**config.mk**
```make
export PLATFORM = asap7
export DESIGN_NAME = drm_fifo_ctrl
export DESIGN_NICKNAME = d
export VERILOG_FILES = /design/src/rtl/drm_fifo_pkg.sv /design/src/rtl/drm_fifo_obuf.sv /design/src/rtl/drm_fifo_ctrl.sv
export SDC_FILE = /design/constraint.sdc
export NUM_CORES = 1
export LEC_CHECK = 0
export ABC_CLOCK_PERIOD_IN_PS = 506
export BUFFER_PORTS_ARGS = -buffer_cell BUFx2_ASAP7_75t_R
export CORE_UTILIZATION = 55
export CORNER = BC
export CTS_CLUSTER_DIAMETER = 5
export CTS_CLUSTER_SIZE = 8
export DETAILED_ROUTE_END_ITERATION = 7
export PLACE_DENSITY = 0.89
export SKIP_LAST_GASP = 1
export SYNTH_ARGS = -nofsm -noshare
export SYNTH_HDL_FRONTEND = slang
export SYNTH_SLANG_ARGS = --single-unit
```
**constraint.sdc**
```tcl
# times in ps, capacitances in fF
create_clock -name clk -period 506 [get_ports clk]
set_input_delay 101.2 -clock clk [delete_from_list [all_inputs] [get_ports clk]]
set_output_delay 101.2 -clock clk [all_outputs]
set_load 2 [all_outputs]
```
**src/rtl/drm_fifo_pkg.sv**
```systemverilog
// drm_fifo_pkg
// Shared constants and types for the DRM-backed FWFT FIFO controller and the
// drm_32x1024 RAM model it drives.
//   DRM_DATA_WIDTH   default stream / RAM word width
//   DRM_ADDR_WIDTH   default RAM address width
//   DRM_DEPTH        default RAM depth (2**DRM_ADDR_WIDTH)
//   DRM_AFULL_THRESH default almost-full level
//   BUF_CNT_WIDTH    width of the output prefetch buffer occupancy
//   ptr_t            RAM address / pointer type at the default width
//   buf_cnt_t        output buffer occupancy type
package drm_fifo_pkg;

    localparam int unsigned DRM_DATA_WIDTH   = 32;
    localparam int unsigned DRM_ADDR_WIDTH   = 10;
    localparam int unsigned DRM_DEPTH        = 2 ** DRM_ADDR_WIDTH;
    localparam int unsigned DRM_AFULL_THRESH = 1008;

    // Prefetch buffer holds at most 2 words, so occupancy needs 2 bits.
    localparam int unsigned BUF_CNT_WIDTH = 2;
    localparam int unsigned BUF_ENTRIES   = 2;

    typedef logic [DRM_ADDR_WIDTH-1:0] ptr_t;
    typedef logic [BUF_CNT_WIDTH-1:0]  buf_cnt_t;

endpackage

```
**src/rtl/drm_fifo_obuf.sv**
```systemverilog
// drm_fifo_obuf
// Two-entry ordered capture/output buffer that absorbs the RAM read latency.
// Words arrive on in_valid/in_data (no back-pressure: the issuing logic never
// launches a read unless a slot is guaranteed) and leave on a valid/ready port.
// Implemented as a head register (always the oldest word) plus a tail register.
//   clk, rst_n     clock, asynchronous active-low reset
//   in_valid       capture strobe (RAM data returning this cycle)
//   in_data        word to capture
//   out_valid      buffer holds at least one word
//   out_ready      downstream accepts the head word
//   out_data       head word, held stable while out_valid & ~out_ready
//   occupancy      current number of words held (0..2)
module drm_fifo_obuf
    import drm_fifo_pkg::*;
#(
    parameter int unsigned DATA_WIDTH = DRM_DATA_WIDTH
) (
    input  logic                  clk,
    input  logic                  rst_n,
    input  logic                  in_valid,
    input  logic [DATA_WIDTH-1:0] in_data,
    output logic                  out_valid,
    input  logic                  out_ready,
    output logic [DATA_WIDTH-1:0] out_data,
    output buf_cnt_t              occupancy
);

    logic [DATA_WIDTH-1:0] head_q, head_d;
    logic [DATA_WIDTH-1:0] tail_q, tail_d;
    buf_cnt_t              occ_q, occ_d;
    logic                  pop;

    assign out_valid = (occ_q != '0);
    assign out_data  = head_q;
    assign occupancy = occ_q;
    assign pop       = out_valid & out_ready;

    always_comb begin
        head_d = head_q;
        tail_d = tail_q;
        occ_d  = occ_q;
        case (occ_q)
            2'd0: begin
                if (in_valid) begin
                    head_d = in_data;
                    occ_d  = 2'd1;
                end
            end
            2'd1: begin
                case ({pop, in_valid})
                    2'b11:   head_d = in_data;
                    2'b10:   occ_d  = 2'd0;
                    2'b01: begin
                        tail_d = in_data;
                        occ_d  = 2'd2;
                    end
                    default: ;
                endcase
            end
            2'd2: begin
                // A capture without a pop cannot happen when full: the issue
                // check guarantees a free slot for every in-flight read.
                if (pop) begin
                    head_d = tail_q;
                    if (in_valid) begin
                        tail_d = in_data;
                    end else begin
                        occ_d = 2'd1;
                    end
                end
            end
            default: ;
        endcase
    end

    always_ff @(posedge clk or negedge rst_n) begin
        if (!rst_n) begin
            head_q <= '0;
            tail_q <= '0;
            occ_q  <= '0;
        end else begin
            head_q <= head_d;
            tail_q <= tail_d;
            occ_q  <= occ_d;
        end
    end

endmodule

```
**src/rtl/drm_fifo_ctrl.sv**
```systemverilog
// drm_fifo_ctrl
// Single-clock first-word-fall-through FIFO controller for the drm_32x1024
// simple dual-port RAM. Writes go straight to the RAM; reads are issued ahead
// into a 2-entry prefetch buffer so the 1-cycle RAM latency is hidden and
// 1 word/cycle streaming is sustained. Capacity is DEPTH + 2 words.
//   clk, rst_n                 clock, asynchronous active-low reset
//   s_valid, s_ready, s_data   write stream
//   m_valid, m_ready, m_data   read stream (FWFT)
//   ram_wr_en/addr/data        RAM write port (combinational)
//   ram_rd_addr                RAM read address (registered read pointer)
//   ram_rd_data                RAM read data, one cycle after ram_rd_addr
//   count                      words held in RAM + in flight + buffer
//   almost_full                count >= AFULL_THRESH (registered)
//   empty                      count == 0
module drm_fifo_ctrl
    import drm_fifo_pkg::*;
#(
    parameter int unsigned DATA_WIDTH   = DRM_DATA_WIDTH,
    parameter int unsigned ADDR_WIDTH   = DRM_ADDR_WIDTH,
    parameter int unsigned AFULL_THRESH = DRM_AFULL_THRESH
) (
    input  logic                  clk,
    input  logic                  rst_n,
    input  logic                  s_valid,
    output logic                  s_ready,
    input  logic [DATA_WIDTH-1:0] s_data,
    output logic                  m_valid,
    input  logic                  m_ready,
    output logic [DATA_WIDTH-1:0] m_data,
    output logic [DATA_WIDTH-1:0] ram_wr_data,
    output logic [ADDR_WIDTH-1:0] ram_wr_addr,
    output logic                  ram_wr_en,
    output logic [ADDR_WIDTH-1:0] ram_rd_addr,
    input  logic [DATA_WIDTH-1:0] ram_rd_data,
    output logic [ADDR_WIDTH+1:0] count,
    output logic                  almost_full,
    output logic                  empty
);

    localparam int unsigned           DEPTH     = 2 ** ADDR_WIDTH;
    localparam logic [ADDR_WIDTH:0]   RAM_FULL  = (ADDR_WIDTH + 1)'(DEPTH);
    localparam logic [ADDR_WIDTH+1:0] AFULL_LVL = (ADDR_WIDTH + 2)'(AFULL_THRESH);

    logic [ADDR_WIDTH-1:0] wptr_q, wptr_d;
    logic [ADDR_WIDTH-1:0] rptr_q, rptr_d;
    // Words written to RAM but not yet read-issued.
    logic [ADDR_WIDTH:0]   ram_cnt_q, ram_cnt_d;
    logic [ADDR_WIDTH+1:0] count_q, count_d;
    logic                  afull_q;
    logic                  pend_q;

    logic     push, pop, issue;
    buf_cnt_t buf_cnt;
    buf_cnt_t buf_post_pop;
    logic [BUF_CNT_WIDTH:0] buf_committed;

    // Write path.
    assign s_ready     = (ram_cnt_q != RAM_FULL);
    assign push        = s_valid & s_ready;
    assign ram_wr_en   = push;
    assign ram_wr_addr = wptr_q;
    assign ram_wr_data = s_data;

    // Read issue: use the occupancy left after this cycle's pop so a word can
    // be issued every cycle while the consumer keeps draining.
    assign pop           = m_valid & m_ready;
    assign buf_post_pop  = buf_cnt - buf_cnt_t'(pop);
    assign buf_committed = {1'b0, buf_post_pop} + {{BUF_CNT_WIDTH{1'b0}}, pend_q};
    assign issue         = (ram_cnt_q != '0) &&
                           (buf_committed < (BUF_CNT_WIDTH + 1)'(BUF_ENTRIES));
    assign ram_rd_addr   = rptr_q;

    drm_fifo_obuf #(
        .DATA_WIDTH (DATA_WIDTH)
    ) u_obuf (
        .clk       (clk),
        .rst_n     (rst_n),
        .in_valid  (pend_q),
        .in_data   (ram_rd_data),
        .out_valid (m_valid),
        .out_ready (m_ready),
        .out_data  (m_data),
        .occupancy (buf_cnt)
    );

    always_comb begin
        wptr_d    = wptr_q;
        rptr_d    = rptr_q;
        ram_cnt_d = ram_cnt_q;
        count_d   = count_q;

        if (push) begin
            wptr_d = wptr_q + ADDR_WIDTH'(1);
        end
        if (issue) begin
            rptr_d = rptr_q + ADDR_WIDTH'(1);
        end

        case ({push, issue})
            2'b10:   ram_cnt_d = ram_cnt_q + (ADDR_WIDTH + 1)'(1);
            2'b01:   ram_cnt_d = ram_cnt_q - (ADDR_WIDTH + 1)'(1);
            default: ;
        endcase

        case ({push, pop})
            2'b10:   count_d = count_q + (ADDR_WIDTH + 2)'(1);
            2'b01:   count_d = count_q - (ADDR_WIDTH + 2)'(1);
            default: ;
        endcase
    end

    always_ff @(posedge clk or negedge rst_n) begin
        if (!rst_n) begin
            wptr_q    <= '0;
            rptr_q    <= '0;
            ram_cnt_q <= '0;
            count_q   <= '0;
            afull_q   <= 1'b0;
            pend_q    <= 1'b0;
        end else begin
            wptr_q    <= wptr_d;
            rptr_q    <= rptr_d;
            ram_cnt_q <= ram_cnt_d;
            count_q   <= count_d;
            afull_q   <= (count_d >= AFULL_LVL);
            // RAM output is valid one cycle after the address is sampled.
            pend_q    <= issue;
        end
    end

    assign count       = count_q;
    assign almost_full = afull_q;
    assign empty       = (count_q == '0);

endmodule

```
==> results of run 1 <==
worst paths after layout:
| path | from | end | slack (ps) | cells past startpoint |
|---|---|---|---|---|
| max | ram_cnt_q[2] | almost_full | 113 | 12 |
| min | ram_wr_addr[9] | ram_wr_addr[9] | 43 | 2 |
| max reg2reg | ram_cnt_q[2] | almost_full | 113 | 12 |
| min reg2reg | ram_wr_addr[9] | ram_wr_addr[9] | 43 | 2 |
| max in group asynchronous | rst_n | u_obuf.tail_q[26] | 325 | 2 |
| min in group asynchronous | rst_n | u_obuf.out_data[19] | 89 | 1 |
power groups by stage:
stage / clock (W) / sequential, W / combinational (W)
floorplan: 0 / 0.000718 / 0.000886
global placement: 0 / 0.000764 / 0.000983
detailed placement: 0 / 0.000768 / 0.000994
CTS: 0.000194 / 0.000759 / 0.000997
global route: 0.000203 / 0.000772 / 0.00104
finish: 0.000192 / 0.000759 / 0.000999
kinds of logic (layout without fill, tap and decap cells):
family	after synthesis	in the layout
compound gates	143	143
other cells	1	111
flops	111	111
simple gates	197	197
xor+xnor	32	32
fa+ha+maj	4	4
buf+inv	154	210
per-stage QoR:
stage / utilization / total power, W
after floorplan: - / 0.00160
after global placement: 0.633 / 0.00175
after detailed placement: 0.633 / 0.00176
after CTS: 0.645 / 0.00195
after global routing: 0.645 / 0.00202
final: 0.645 / 0.00195
flip-flops by register name, indices dropped and copies added (netlist names):
signal	flops
u_obuf.out_data	32
u_obuf.tail_q	32
count	12
ram_cnt_q	11
ram_rd_addr	10
ram_wr_addr	10
u_obuf.occupancy	2
almost_full	1
pend_q	1
worst min-delay path, cell delays in order, from the launching register on:
cell and delay (ps):
DFFASRHQNx1 40, INVx1 10, XNOR2x1 7
synthesized netlist by cell type (6+ instances only):
master,instances,share of area
XNOR2x2,30,0.054
OAI21x1,6,0.0078
OA21x2,14,0.016
BUFx2,57,0.046
AND3x1,9,0.0088
OR3x1,15,0.015
OR2x2,9,0.0088
NOR2x1,106,0.10
DFFASRHQNx1,111,0.47
AND2x2,11,0.011
AND4x1,11,0.013
NAND2x1,11,0.011
INVx1,85,0.041
AO21x1,110,0.11
OR4x1,12,0.014
final cells by class:
cell class	count	area [sq um]	area share
sequential	111	42.1	0.414
clock buffer	13	1.63	0.0161
tie	111	4.86	0.0477
timing repair buffer	107	7.90	0.0777
clock inverter	3	0.262	0.00258
tap	92	2.68	0.0264
inverter	87	3.91	0.0384
multi-input combinational	376	38.4	0.377
per-layer routing:
metal	up-vias	GRT usage	wire, microns
M7	-	0	0
M6	0	0.00360	2
M5	24	0.0281	67
M4	102	0.0343	182
M3	332	0.173	722
M2	3128	0.191	532
M1	2229	-	-
==> summary.md, run 1 <==
| Metric | Value |
|---|---|
| Status | finished clean |
| Nets | 875 |
| Fraction of the mapped netlist area in simple logic gates | 0.204 |
| PortBufs | about 100 |
| Reg clk slew, reported paths | 23 ps |
| Crit. End Element | flop |
| Starting Density | 0.569 |
| Die boundary width | 14.8 microns |
| ANT nets after route | 0 |
| Synth cell types | 36 |
| First-pass GRT wire length | 2470 microns |
| Routed len/inst | 1.67 microns |
| Sequential share of power | 0.389 |
| Sw Pwr | 0.000786 W |
| Sw Share | 0.403 |
| Buffer and inverter count on the worst path | 2 |
| Core area | approximately 160 sq um |
| Fin. max-slew vios | 0 |
| Comb pwr share | 0.512 |
| Clock share of power | 0.099 |
| Cell Pwr Density | 19,200 nW/um^2 |
| Drt drc | 0 |
| Io pins | 169 |
| Root Driver | BUFx4 |
| Via/cell ratio | 6.46 |
| Tot GR Track Use | 0.0871 |
| GPL Wtd Cong | 0.575 |
| Worst setup SP type | flop |
| Worst EP required | 544 ps |
| Worst IR Drop VDD | about 7100 uV |
| Die height | 14.8 microns |
| Most frequent cells in the layout | DFFASRHQNx1, TIEHIx1, AO21x1 |
| # setup viols final | 0 |
| Crit-path cells | NAND3x1 > OR5x1 > AO21x1 > INVx1 > FAx1 > AND4x1 > INVx1 > OR4x1 > OA31x2 > XNOR2x2 > OR3x1 > AO31x2 |
| Design area | 102 sq um |
| Mean Syn Cell Area | 0.140 sq um |
| Worst Hold Class | reg -> reg |
| # Post-CTS Setup Buffers | 0 |
| Post-DP Area | 99.8 sq um |
| Compound-cell area share of the yosys netlist | 0.156 |
| Sink Count | ~110 |
| Top achievable clock speed | 2540 MHz |
| Asr flop ratio synth | 1.00 |
| DP HPWL | 1090 microns |
| CP max stage cell | DFFASRHQNx1 |
| Largest net degree at the start of global routing | 65 |
| Antenna fix cells | 0 |
| Hold Slack | 42.8 ps |
| Final Hold Fails | 0 |
| Final Non-Filler Cells | 900 |
| DP Worst Slack | 90.2 ps |
| Sequential fraction of the synthesis area | 0.469 |
| RSZ-0062 raised after global routing | false |
| CTS tree | built |
| Adder-cell share of the synthesized area | 0.00911 |
| Pint | 0.00116 W |
| Worst skew pair latency | 50 ps |
| Xor/xnor share of the synthesized area | 0.0576 |
| Synth Instances | between 600 and 700 |
| Max-Cap Viols | 0 |
| Grt ovf | 0 |
| Crit path top cell by count | INVx1 |
| Leakage power total | 46.7 nW |
| Setup Skew | 4.16 ps |
| Crit-path leading delay family | simple AND/OR/NAND/NOR gates |
| DRT Pass-1 Iters | 4 |
| Slew headroom | 0.208 |
| Placed cells | slightly below 900 |
| Yosys warnings | 1 |
| Die area | 218 sq um |
| Total negative slack | 0 ps |
| Setup CP Type | reg -> reg |
| Fin crit period | 393 ps |
| Final worst slack | 113 ps |
| Main combinational cell family by area after synthesis | simple AND/OR/NAND/NOR gates |
| Cts hold-fix bufs | 0 |
| Fill cells | 822 |
| Worst-path fanout max | 16 |
| Cts bufs inserted | 9 |
| Routed vias | between 5,000 and 6,000 |
| DR iter-0 viols | 150 |
| # resized after CTS | 0 |
| Row cnt | 46 |
| Longest Clk Path Bufs | 2 |
| Worst slew pin tran | 253 ps |
| Area Overhead vs Synth | 13.5% |
| H-tree depth | 3 |
| Final wirelength | around 1500 microns |
| WP data arrival | 431 ps |
| Delay of the slowest cell on the worst path | approximately 66 ps |
| Number of global-route vias before repair | ~5,400 |
| Yosys reg bits | 111 |
| Top FF cell, synth | DFFASRHQNx1 |
| Mapped Area | approximately 90 sq um |
| Final period util | 0.777 |
| Fraction of layout cells with a size suffix above 1 | 0.249 |
Note: power is estimated with default switching activity, not from simulation.
==> run 2: changes to the inputs <==
--- a/config.mk
+++ b/config.mk
@@ -5,7 +5,7 @@
 export SDC_FILE = /design/constraint.sdc
 export NUM_CORES = 1
 export LEC_CHECK = 0
-export ABC_CLOCK_PERIOD_IN_PS = 506
+export ABC_CLOCK_PERIOD_IN_PS = 410
 export BUFFER_PORTS_ARGS = -buffer_cell BUFx2_ASAP7_75t_R
 export CORE_UTILIZATION = 55
 export CORNER = BC
==> constraint.sdc (replaced) <==
# times in ps, capacitances in fF
create_clock -name clk -period 410 [get_ports clk]
set_input_delay 82 -clock clk [delete_from_list [all_inputs] [get_ports clk]]
set_output_delay 82 -clock clk [all_outputs]
set_load 2 [all_outputs]
==> run 2 against run 1 <==
Final cell count grew 1.2%. Clock skew hardly changed. Utilization grew 0.61 points. Clock power increased by 14%. Register-to-register slack got worse by 78 ps. Worst setup slack lost 78 ps. Sequential share of layout area down 0.39 points. Cell area is 0.95% higher. Global-route usage down 0.071 points. Largest cell class unchanged. Largest power group unchanged.
==> summary.md, run 2 (synthesized netlist as in run 1, its figures left out) <==
| Metric | Value |
|---|---|
| Status | finished clean |
| Final period util | 0.915 (+0.138) |
| Post-DP Area | 101 sq um (+1.0%) |
| Number of global-route vias before repair | 5,573 (+3.7%) |
| Final Hold Fails | 0 (unchanged) |
| Max-Cap Viols | 0 (unchanged) |
| Io pins | 169 (unchanged) |
| Crit. End Element | flop |
| Die area | 218 sq um (unchanged) |
| Slew headroom | 0.358 (+0.150) |
| Die boundary width | 14.8 microns (unchanged) |
| Routed vias | 5,968 (+2.6%) |
| First-pass GRT wire length | 2480 microns (+0.24%) |
| DRT Pass-1 Iters | 4 (unchanged) |
| Cts hold-fix bufs | 0 (unchanged) |
| Fin util | 0.651 (+0.00610) |
| Worst skew pair latency | 51 ps (about the same) |
| Reg clk slew, reported paths | 25 ps (+2 ps) |
| Grt ovf | 0 (unchanged) |
| Routed len/inst | 1.65 microns (-1.7%) |
| Fin crit period | 375 ps (-17.9 ps) |
| Final Non-Filler Cells | 911 (+1.2%) |
| GPL Wtd Cong | 0.565 (-1.7%) |
| # resized after CTS | 0 (unchanged) |
| Design area | 103 sq um (+0.95%) |
| Worst EP required | 450 ps (-94 ps) |
| CTS tree | built |
| # Post-CTS Setup Buffers | 0 (unchanged) |
| Largest net degree at the start of global routing | 112 (+72%) |
| RSZ-0062 raised after global routing | false |
| Longest Clk Path Bufs | 2 (unchanged) |
| Sink Count | 111 (unchanged) |
| Fraction of layout cells with a size suffix above 1 | 0.259 (+0.0101) |
| Top achievable clock speed | 2670 MHz (+4.8%) |
| Via/cell ratio | 6.55 (+1.4%) |
| Worst IR Drop VDD | 7010 uV (-1.9%) |
| ANT nets after route | 0 (unchanged) |
| Leakage power total | 47.2 nW (+1.2%) |
| Antenna fix cells | 0 (unchanged) |
| Total negative slack | 0 ps (unchanged) |
| Cell Pwr Density | 23,400 nW/um^2 (+22%) |
| Cts bufs inserted | 9 (unchanged) |
| # setup viols final | 0 (unchanged) |
| WP data arrival | 415 ps (-16 ps) |
| PortBufs | 104 (unchanged) |
| Setup Skew | 4.20 ps (+0.0459 ps) |
| Fin. max-slew vios | 0 (unchanged) |
| Worst-path fanout max | 7 (-9) |
| DP HPWL | 1070 microns (-1.9%) |
| Worst Hold Class | in -> reg |
| Tot GR Track Use | 0.0864 (-0.000709) |
| Drt drc | 0 (unchanged) |
| Nets | 886 (+1.3%) |
| H-tree depth | 3 (unchanged) |
| Placed cells | 895 (+1.2%) |
| Core area | 158 sq um (unchanged) |
| Setup CP Type | reg -> reg |
| Most frequent cells in the layout | DFFASRHQNx1, TIEHIx1, AO21x1 |
| Area Overhead vs Synth | 14.5% |
| Row cnt | 46 (unchanged) |
| Worst setup SP type | flop |
| Die height | 14.8 microns (unchanged) |
| Final wirelength | 1500 microns (-0.46%) |
| Starting Density | 0.569 (unchanged) |
| DR iter-0 viols | 186 (+24%) |
| Root Driver | BUFx4 |
| Worst slew pin tran | 205 ps (-48.1 ps) |
## run 2: cell count changes in the layout (fill, tap and decap cells not counted), sizes merged
cell	before	now
BUF	120	129
CKINVDC	0	1
INV	90	91
## run 2: layout make-up
cell class                      count  area [sq um]
Inverter                           87          3.91
Clock buffer                       11          1.17
Tie cell                          111          4.86
Timing Repair Buffer              118          8.92
Sequential cell                   111          42.1
Tap cell                           92          2.68
Multi-Input combinational cell    376          38.4
Fill cell                         772          55.0
Clock inverter                      5         0.671
## run 2: path summary, 6_finish.rpt
check,start,endpoint,slack (ps),cells past startpoint
min reg2reg,ram_wr_addr[9],ram_wr_addr[9],43,2
max reg2reg,ram_cnt_q[9],ram_cnt_q[9],35,13
min in group asynchronous,rst_n,u_obuf.out_data[16],48,2
max,ram_cnt_q[9],ram_cnt_q[9],35,13
min,ram_rd_data[10],u_obuf.tail_q[10],42,2
max in group asynchronous,rst_n,u_obuf.out_data[17],312,2
## run 2: metal layers
layer	wire length [microns]	GRT usage	vias to the layer above
M7	0	0	-
M6	2	0.00360	0
M5	82	0.0334	24
M4	183	0.0293	109
M3	697	0.166	375
M2	534	0.196	3209
M1	-	-	2251
## run 2: worst max-delay path, cell delays in order, from the launching register on
cell         delay (ps)
DFFASRHQNx1          58
AND4x1               30
AND5x2               34
OR2x2                26
INVx4                 9
OR2x2                30
AO21x1               22
OA21x2               14
FAx1                 35
FAx1                 34
INVx1                12
AND3x1               21
AO21x1               15
XNOR2x2              21
## run 2: stage by stage
stage	total power, W	hold WS (ps)	setup slack (ps)
final	0.00241	42.2	34.8
after floorplan	0.00198	41.9	40.1
after global placement	0.00218	41.7	45.2
after CTS	0.00241	41.7	37.2
after detailed placement	0.00219	42.3	38.8
after global routing	0.00249	39.5	24.5
## run 2: power breakdown
group | switching (W) | internal (W) | leakage [nW]
combinational | 0.000639 | 0.000644 | 33.1
clock | 0.000141 | 0.0000763 | 1.24
sequential | 0.000200 | 0.000707 | 12.9
